### config.mk
export PLATFORM = asap7
export DESIGN_NAME = fast2slow_counter_xfer
export DESIGN_NICKNAME = d
export VERILOG_FILES = /design/src/rtl/fast2slow_counter_xfer.sv
export SDC_FILE = /design/constraint.sdc
export NUM_CORES = 1
export LEC_CHECK = 0
export BUFFER_PORTS_ARGS = -buffer_cell BUFx2_ASAP7_75t_R
export CAP_MARGIN = 5
export CORE_AREA = 0.5 0.5 6.9 7.1
export CORNER = WC
export CTS_CLUSTER_DIAMETER = 15
export DETAILED_ROUTE_END_ITERATION = 10
export DIE_AREA = 0 0 7.4 7.6
export MAX_ROUTING_LAYER = M5
export PLACE_DENSITY = 0.54
export SYNTH_ARGS = -nofsm -noshare
export SYNTH_HDL_FRONTEND = slang
export SYNTH_SLANG_ARGS = --single-unit
### constraint.sdc
# times in ps, capacitances in fF
create_clock -name clk1 -period 970 [get_ports clk1]
set_input_delay 194 -clock clk1 [delete_from_list [all_inputs] [get_ports clk1]]
set_output_delay 194 -clock clk1 [all_outputs]
set_load 0.5 [all_outputs]
### src/rtl/fast2slow_counter_xfer.sv
// rtl/fast2slow_counter_xfer.sv - up/down counter with Gray copy and toggle-handshake snapshot to a slow domain
module fast2slow_counter_xfer #(
  parameter int WIDTH       = 4,
  parameter int SYNC_STAGES = 2,
  parameter int SATURATE    = 0
) (
  input  logic             clk1,
  input  logic             reset,
  input  logic             en,
  input  logic             up_down,
  input  logic             clear,
  input  logic             ack_tgl,
  output logic [WIDTH-1:0] count_1,
  output logic [WIDTH-1:0] count_gray,
  output logic [WIDTH-1:0] hold_data,
  output logic             req_tgl,
  output logic             busy,
  output logic             overflow
);

  localparam logic [WIDTH-1:0] MAX_VAL = '1;
  localparam logic [WIDTH-1:0] ONE     = {{(WIDTH-1){1'b0}}, 1'b1};

  typedef enum logic {IDLE, WAIT_ACK} state_t;

  state_t                 state_q;
  logic [WIDTH-1:0]       count_q, count_d;
  logic [WIDTH-1:0]       gray_q;
  logic [WIDTH-1:0]       hold_q;
  logic                   ovf_q, ovf_d;
  logic                   req_q;
  logic                   busy_q;
  logic [SYNC_STAGES-1:0] sync_q;
  logic                   ack_s;

  always_comb begin
    count_d = count_q;
    ovf_d   = ovf_q;
    if (clear) begin
      count_d = '0;
      ovf_d   = 1'b0;
    end else if (en) begin
      if (up_down) begin
        if (count_q == MAX_VAL) begin
          ovf_d   = 1'b1;
          count_d = (SATURATE != 0) ? MAX_VAL : '0;
        end else begin
          count_d = count_q + ONE;
        end
      end else begin
        if (count_q == '0) begin
          ovf_d   = 1'b1;
          count_d = (SATURATE != 0) ? '0 : MAX_VAL;
        end else begin
          count_d = count_q - ONE;
        end
      end
    end
  end

  // Gray is derived from the next-state value so it never lags count_1.
  always_ff @(posedge clk1) begin
    if (reset) begin
      count_q <= '0;
      gray_q  <= '0;
      ovf_q   <= 1'b0;
    end else begin
      count_q <= count_d;
      gray_q  <= count_d ^ (count_d >> 1);
      ovf_q   <= ovf_d;
    end
  end

  always_ff @(posedge clk1) begin
    if (reset) begin
      sync_q <= '0;
    end else begin
      sync_q <= {sync_q[SYNC_STAGES-2:0], ack_tgl};
    end
  end

  assign ack_s = sync_q[SYNC_STAGES-1];

  // Snapshot is the pre-update count, so a wrap on the capture edge yields the old value.
  always_ff @(posedge clk1) begin
    if (reset) begin
      state_q <= IDLE;
      hold_q  <= '0;
      req_q   <= 1'b0;
      busy_q  <= 1'b0;
    end else begin
      case (state_q)
        IDLE: begin
          hold_q  <= count_q;
          req_q   <= ~req_q;
          busy_q  <= 1'b1;
          state_q <= WAIT_ACK;
        end
        WAIT_ACK: begin
          if (ack_s == req_q) begin
            busy_q  <= 1'b0;
            state_q <= IDLE;
          end
        end
        default: begin
          busy_q  <= 1'b0;
          state_q <= IDLE;
        end
      endcase
    end
  end

  assign count_1    = count_q;
  assign count_gray = gray_q;
  assign hold_data  = hold_q;
  assign req_tgl    = req_q;
  assign busy       = busy_q;
  assign overflow   = ovf_q;

endmodule
==> results of run 1 <==
==> Yosys cell counts, drive strengths merged, types with 2 or more instances <==
master   n
DFFHQN  17
INV     16
AND2    12
BUF      7
XNOR2    6
NAND2    5
OA211    4
OA21     4
XOR2     4
AO21     3
AND3     2
AND4     2
NOR2     2
==> kinds of logic after synthesis <==
family | Yosys count | synth area share [%]
compound gates | 12 | 10.9
xor+xnor | 10 | 14.3
flops | 17 | 42.7
buf+inv | 23 | 13.8
simple gates | 23 | 18.2
==> placed cells by master (no fill, tap or decap), drive strengths merged <==
cell | synthesis | final
AND2 | 12 | 12
AND3 | 2 | 2
AND4 | 2 | 2
AO21 | 3 | 3
AO22 | 1 | 1
BUF | 7 | 24
DFFHQN | 17 | 17
INV | 16 | 16
NAND2 | 5 | 5
NOR2 | 2 | 2
OA21 | 4 | 4
OA211 | 4 | 4
XNOR2 | 6 | 6
XOR2 | 4 | 4
==> power by group <==
part / total (mW) / internal, mW / switching (mW) / leakage [nW]
Clock: 0.00806 / 0.00326 / 0.00480 / 3.77
Combinational: 0.00745 / 0.00473 / 0.00259 / 125
Sequential: 0.0192 / 0.0180 / 0.00122 / 46.4
==> layout make-up <==
class,count,area [um2],share of cell area (%)
Timing Repair Buffer,20,1.46,10.4
Tap cell,48,1.40,9.96
Clock buffer,4,0.292,2.07
Sequential cell,17,4.96,35.3
Inverter,16,0.904,6.43
Multi-Input combinational cell,45,5.04,35.9
==> routing by layer <==
layer  track usage [%]  vias up  wire, um
M3                6.60       31        65
M7                   -        -         0
M5               0.863        0         2
M4                2.83        4        18
M1                   -      283         -
M2                8.79      328        71
M6                   -        0         0
==> state kept, by name (all words and copies together), names as in the netlist <==
name and count:
count_1 4, hold_data 4, count_gray 3, sync_q 2, busy 1, overflow 1
req_tgl 1, state_q 1
==> per-stage QoR <==
stage | power, mW | utilization (%) | setup slack, ps | hold WS (ps) | cell area, um2
3_5_place_dp | 0.0275 | 33.6 | 487 | 72.7 | 13.8
2_1_floorplan | 0.0261 | - | 538 | 70.2 | 11.6
4_1_cts | 0.0353 | 34.3 | 506 | 73.3 | 14.1
5_1_grt | 0.0361 | 34.3 | 500 | 76.0 | 14.1
3_3_place_gp | 0.0274 | 33.6 | 490 | 73.0 | 13.8
6_report | 0.0347 | 34.3 | 509 | 71.9 | 14.1
==> path summary, 6_finish.rpt <==
path,from,endpoint,slack (ps)
setup / recovery,count_1[0]$_SDFF_PP0_,count_1[0],509
hold / removal,sync_q[0]$_SDFF_PP0_,sync_q[1]$_SDFF_PP0_,72
setup reg to reg,count_1[0]$_SDFF_PP0_,count_gray[2]$_SDFF_PP0_,583
hold reg to reg,sync_q[0]$_SDFF_PP0_,sync_q[1]$_SDFF_PP0_,72
==> impl_metrics.py, run 1 <==
metrics = {
    "timing": {
        "finalCritPeriodShare_pct": 47.5,
        "relSlewSlack_pct": 53.5,
        "max_freq_ghz": 2.17,
        "worst_pin_slew_ps": 149,
        "tns_ps": 0,
        "rsz0062_at_grt": "no",
        "layout_min_cycle_time_ps": 461,
        "finalHoldViolCount": 0,
        "fin_skew_ps": 4.93,
        "finalSetupViolCount": 0,
        "drv_slew": 0,
    },
    "drt": {
        "drt-initial-drc-count": 14,
        "via_per_inst": 4.31,
        "vias": 646,
        "routedWlPerCell_um": 1.05,
        "routed_wl_um": 158,
        "route.detailed.drc": 0,
        "ant_nets": 0,
        "first_pass_iters": 3,
    },
    "status": {
        "status": "finished, final reports clean",
    },
    "power": {
        "p_leak_nw": 175,
        "peakVddDrop_mv": 0.430,
        "p_per_area_nw_per_um2": 2470,
    },
    "clocking": {
        "h-tree-depth": 1,
        "cts_tree": "built",
        "cts_buffers": 3,
        "postCtsSetupBuffers": 0,
        "clk_latency_ps": 65,
        "hold_buffers": 0,
        "cts_max_path_buffers": 2,
        "root_buffer": "BUFx2",
        "clk_pin_slew_ps": 44,
        "cts_resized": 0,
        "numClockSinks": 17,
    },
    "global_route": {
        "grtUsageTotal_pct": 5.00,
        "grt_max_degree": 12,
        "overflow": 0,
        "grt_pass1_wl_um": 259,
        "grt_pass1_vias": 654,
    },
    "synth": {
        "syn-cell-area_um2": 11.6,
        "synth.ff_latch_count": 17,
        "ys_warn_count": 1,
        "yosys.area.top_type": "DFFHQNx1",
        "synth_top_area_share_pct": 42.7,
        "synth-async-reset-ratio_pct": 0,
        "syn_avg_cell_area_um2": 0.137,
        "synth_ff_type": "DFFHQNx1",
        "yosys-top-cells-area": "DFFHQNx1 (43%), AND2x2 (8.3%), XNOR2x2 (5.5%), INVx1 (4.9%), OA211x2 (4.0%)",
        "synth_cells": 85,
        "syn-num-nets": 91,
        "synth.distinct_cells": 22,
        "yosysSeqAreaShare_pct": 42.7,
    },
    "layout": {
        "syn_to_final_growth_pct": 21.1,
        "layout.cells.non_filler": 150,
        "nets": 109,
        "num_antenna_cells": 0,
        "final.fill_count": 206,
        "drive_above_1_share_pct": 52.9,
    },
    "setup_path": {
        "worst_setup_path_start_kind": "flip-flop",
        "reg2reg_depth": 5,
        "crit_family": "flip-flops",
        "worstPathRequired_ps": 776,
        "path_depth": 2,
        "crit_buf_inv": 2,
        "arrival_ps": 267,
        "end_kind": "output port",
        "worst-path-max-fanout": 7,
        "crit_chain": "INVx8 -> BUFx2",
        "worst-setup-path-type": "reg2out",
        "max_stage_delay_ps": 145,
        "slowest_stage": "DFFHQNx1",
    },
    "job": {
        "drv_cap": 0,
    },
    "min_path": {
        "hold_depth": 1,
        "hold_path.class": "reg2reg",
    },
    "placement": {
        "place.gp.congestion": 0.527,
        "portBuffers": 20,
        "dp_cells": 146,
        "place_hpwl_um": 126,
    },
    "floorplan": {
        "die_h_um": 7.60,
        "fp.dieW_um": 7.40,
        "core_um2": 40.9,
        "die_area_um2": 56.2,
        "initial_core_util_pct": 28.3,
        "io_pins": 21,
        "rows": 24,
    },
}
No activity file was read; power rests on OpenSTA's default activity.
==> run 2, diff against run 1 <==
Settings changed: PLACE_DENSITY 0.54 to 0.55.
Clock period 970 ps to 370 ps, I/O delays scaled along.
==> impl_metrics.py, run 2 (synthesis results as in run 1) <==
metrics = {
    "floorplan": {
        "initial_core_util_pct": 28.3,
        "core_um2": 40.9,
        "die_area_um2": 56.2,
        "die_h_um": 7.60,
        "fp.dieW_um": 7.40,
        "rows": 24,
        "io_pins": 21,
    },
    "timing": {
        "tns_ps": 0,
        "rsz0062_at_grt": "no",
        "finalSetupViolCount": 0,
        "fin_skew_ps": 6.93,
        "max_freq_ghz": 2.81,
        "relSlewSlack_pct": 57.0,
        "finalHoldViolCount": 0,
        "layout_min_cycle_time_ps": 356,
        "finalCritPeriodShare_pct": 96.3,
        "fin_ws_ps": 13.5,
        "hold_ws_ps": 19.5,
        "drv_slew": 0,
        "worst_pin_slew_ps": 138,
    },
    "drt": {
        "routed_wl_um": 169,
        "routed-wl-m3_um": 72,
        "wl_m2_um": 74,
        "first_pass_iters": 3,
        "drt-initial-drc-count": 6,
        "routed-wl-m4_um": 16,
        "ant_nets": 0,
        "vias": 680,
        "route.detailed.drc": 0,
        "routedWlPerCell_um": 1.08,
        "via_per_inst": 4.36,
    },
    "global_route": {
        "grt_use_m4_pct": 2.91,
        "busiest_layer": "M2",
        "grtUsageTotal_pct": 5.32,
        "grt_pass1_vias": 666,
        "gr-usage-m2_pct": 9.24,
        "overflow": 0,
        "grt_pass1_wl_um": 275,
        "grt_max_degree": 12,
        "use_m3_pct": 7.00,
    },
    "power": {
        "finalPower_mw": 0.0927,
        "p_per_area_nw_per_um2": 6330,
        "p_leak_nw": 187,
        "peakVddDrop_mv": 1.12,
    },
    "placement": {
        "placed_cell_area_um2": 14.2,
        "preCtsSetupSlack_ps": 9.13,
        "dp_cells": 151,
        "place.gp.congestion": 0.524,
        "place_hpwl_um": 129,
        "portBuffers": 20,
    },
    "clocking": {
        "cts_tree": "built",
        "cts_resized": 0,
        "h-tree-depth": 1,
        "root_buffer": "BUFx2",
        "clk_latency_ps": 66,
        "clk_pin_slew_ps": 49,
        "numClockSinks": 17,
        "cts_buffers": 3,
        "cts_max_path_buffers": 2,
    },
    "setup_path": {
        "worst-setup-path-type": "reg2reg",
        "worst-path-max-fanout": 3,
        "worstPathRequired_ps": 424,
        "worst_setup_path_start_kind": "flip-flop",
        "arrival_ps": 410,
        "end_kind": "flip-flop",
    },
    "layout": {
        "final.fill_count": 209,
        "finish.instance_area_um2": 14.6,
        "drive_above_1_share_pct": 55.6,
        "final_common_cell": "BUFx2",
        "num_antenna_cells": 0,
        "final_cell_mix": "BUFx2 (28), DFFHQNx1 (17), INVx1 (13)",
        "nets": 115,
        "fin_util_pct": 35.8,
        "syn_to_final_growth_pct": 26.1,
        "layout.cells.non_filler": 156,
    },
    "job": {
        "drv_cap": 0,
    },
    "min_path": {
        "hold_path.class": "in2reg",
    },
    "status": {
        "status": "finished, final reports clean",
    },
}
run 2: area by class of cell:
type                            count  area (um2)  share of cell area [%]
Timing Repair Buffer               26        2.04                    13.9
Inverter                           16       0.904                    6.18
Multi-Input combinational cell     45        5.04                    34.5
Sequential cell                    17        4.96                    33.9
Clock buffer                        4       0.292                    1.99
Tap cell                           48        1.40                    9.56
run 2: report_power, final:
group / internal (mW) / switching, mW
clock network: 0.00856 / 0.0133
registers: 0.0471 / 0.00245
logic: 0.0132 / 0.00784
total: 0.0688 / 0.0236
run 2: final timing paths:
path                               from                       end  slack (ps)  cells after the start
setup reg to reg  count_1[0]$_SDFF_PP0_  count_gray[2]$_SDFF_PP0_          14                      7
setup / recovery  count_1[0]$_SDFF_PP0_  count_gray[2]$_SDFF_PP0_          14                      7
hold / removal                    reset      sync_q[1]$_SDFF_PP0_          19                      2
hold reg to reg    sync_q[0]$_SDFF_PP0_      sync_q[1]$_SDFF_PP0_          73                      1
run 2: worst max-delay path, cell delays in order (launching register included):
cell and delay, ps:
DFFHQNx1 95, BUFx6f 41, INVx8 12, AND4x1 48, OA21x2 39, XNOR2x1 37, XOR2x1 41, AND2x4 30
run 2: metal layers:
layer	part of all wire, %	vias up
M7	0	-
M6	0	0
M5	3.0	0
M4	9.5	9
M3	43	34
M2	44	344
M1	-	293
run 2: timing repair:
| action | CTS | global route |
|---|---|---|
| setup buffers | 0 | 1 |
| hold buffers | 0 | 0 |
| setup endpoints to repair | 0 | 1 |
==> run 3, diff against run 2 <==
Settings changed: REMOVE_ABC_BUFFERS set to 1.
==> impl_metrics.py, run 3 (synthesis results as in run 1) <==
metrics = {
    "status": {
        "status": "finished, final reports clean",
    },
    "global_route": {
        "grt_pass1_vias": 654,
        "overflow": 0,
        "grt_max_degree": 12,
        "grt_pass1_wl_um": 256,
        "grtUsageTotal_pct": 4.89,
    },
    "layout": {
        "drive_above_1_share_pct": 54.7,
        "syn_to_final_growth_pct": 25.4,
        "final_cell_mix": "BUFx2 (26), DFFHQNx1 (17), INVx1 (13)",
        "layout.cells.non_filler": 154,
        "nets": 113,
        "final_common_cell": "BUFx2",
        "num_antenna_cells": 0,
    },
    "timing": {
        "layout_min_cycle_time_ps": 356,
        "worst_pin_slew_ps": 140,
        "finalSetupViolCount": 0,
        "max_freq_ghz": 2.81,
        "drv_slew": 0,
        "finalHoldViolCount": 0,
        "relSlewSlack_pct": 56.4,
        "fin_skew_ps": 7.27,
        "finalCritPeriodShare_pct": 96.2,
        "rsz0062_at_grt": "no",
    },
    "min_path": {
        "hold_path.class": "in2reg",
    },
    "setup_path": {
        "worst-setup-path-type": "reg2reg",
        "crit_buf_inv": 1,
        "end_kind": "flip-flop",
        "crit_chain": "INVx5 -> AND4x1 -> OA21x2 -> XNOR2x1 -> XOR2x1 -> AND2x4",
        "worst_setup_path_start_kind": "flip-flop",
        "max_stage_delay_ps": 121,
        "arrival_ps": 405,
        "crit_family": "flip-flops",
        "worst-path-max-fanout": 5,
        "slowest_stage": "DFFHQNx1",
        "worstPathRequired_ps": 418,
    },
    "job": {
        "drv_cap": 0,
    },
    "drt": {
        "routed-wl-m4_um": 9,
        "routedWlPerCell_um": 1.00,
        "routed-wl-m3_um": 63,
        "drt-initial-drc-count": 16,
        "wl_m2_um": 70,
        "route.detailed.drc": 0,
        "first_pass_iters": 2,
        "via_per_inst": 4.34,
        "routed_wl_um": 154,
        "ant_nets": 0,
        "vias": 668,
    },
    "floorplan": {
        "initial_core_util_pct": 28.3,
        "core_um2": 40.9,
        "io_pins": 21,
        "fp.dieW_um": 7.40,
        "rows": 24,
        "die_h_um": 7.60,
        "die_area_um2": 56.2,
    },
    "power": {
        "peakVddDrop_mv": 1.25,
        "finalPower_mw": 0.0991,
        "p_per_area_nw_per_um2": 6810,
        "p_leak_nw": 185,
    },
    "placement": {
        "portBuffers": 20,
        "place_hpwl_um": 124,
        "place.gp.congestion": 0.536,
        "dp_cells": 150,
    },
    "clocking": {
        "cts_resized": 0,
        "hold_buffers": 0,
        "numClockSinks": 17,
        "root_buffer": "BUFx2",
        "cts_tree": "built",
        "clk_pin_slew_ps": 49,
        "clk_latency_ps": 67,
        "h-tree-depth": 1,
        "cts_buffers": 3,
        "cts_max_path_buffers": 2,
        "postCtsSetupBuffers": 0,
    },
}
-- run 3: area by class of cell --
type / count / area [um2]
inverters: 16 / 0.904
repair buffers: 24 / 1.82
well taps: 48 / 1.40
multi-input cells: 45 / 5.04
clock buffers: 4 / 0.423
flip-flops and latches: 17 / 4.96
fillers: 210 / 26.4
-- run 3: worst reg2reg max path, stage by stage (launching register included) --
cell and delay (ps):
DFFHQNx1 121, INVx5 21, AND4x1 51, OA21x2 38, XNOR2x1 37, XOR2x1 42
AND2x4 31
-- run 3: final timing paths --
check / startpoint / to / slack (ps) / cells after the start
worst max-delay path: count_1[1]$_SDFF_PP0_ / count_gray[2]$_SDFF_PP0_ / 14 / 6
worst min-delay path: reset / sync_q[1]$_SDFF_PP0_ / 17 / 2
worst max register to register: count_1[1]$_SDFF_PP0_ / count_gray[2]$_SDFF_PP0_ / 14 / 6
worst min register to register: sync_q[0]$_SDFF_PP0_ / sync_q[1]$_SDFF_PP0_ / 71 / 1
-- run 3: routing by layer --
metal	global-route usage, %	up-vias	part of all wire (%)
M4	0.866	12	5.8
M5	2.90	0	7.1
M2	8.42	333	45
M1	-	291	-
M7	-	-	0
M3	6.48	32	41
M6	-	0	0
-- run 3: where the power goes --
group	switching, mW	leakage (nW)	internal (mW)
Clock	0.0135	7.07	0.0154
Combinational	0.00747	132	0.0128
Sequential	0.00263	46.4	0.0471
Total	0.0236	185	0.0753
-- run 3: metrics by stage --
stage / setup TNS (ps) / instance area, um2 / setup WS [ps] / util [%] / hold slack (ps)
floorplan: -3.09 / 10.9 / -3.09 / - / 66.8
global placement: 0 / 14.1 / 17.1 / 34.5 / 71.3
detailed placement: 0 / 14.1 / 12.1 / 34.5 / 71.3
CTS: 0 / 14.6 / 14.6 / 35.5 / 15.2
global route: 0 / 14.6 / 1.03 / 35.5 / 13.6
finish: 0 / 14.6 / 13.9 / 35.5 / 16.7
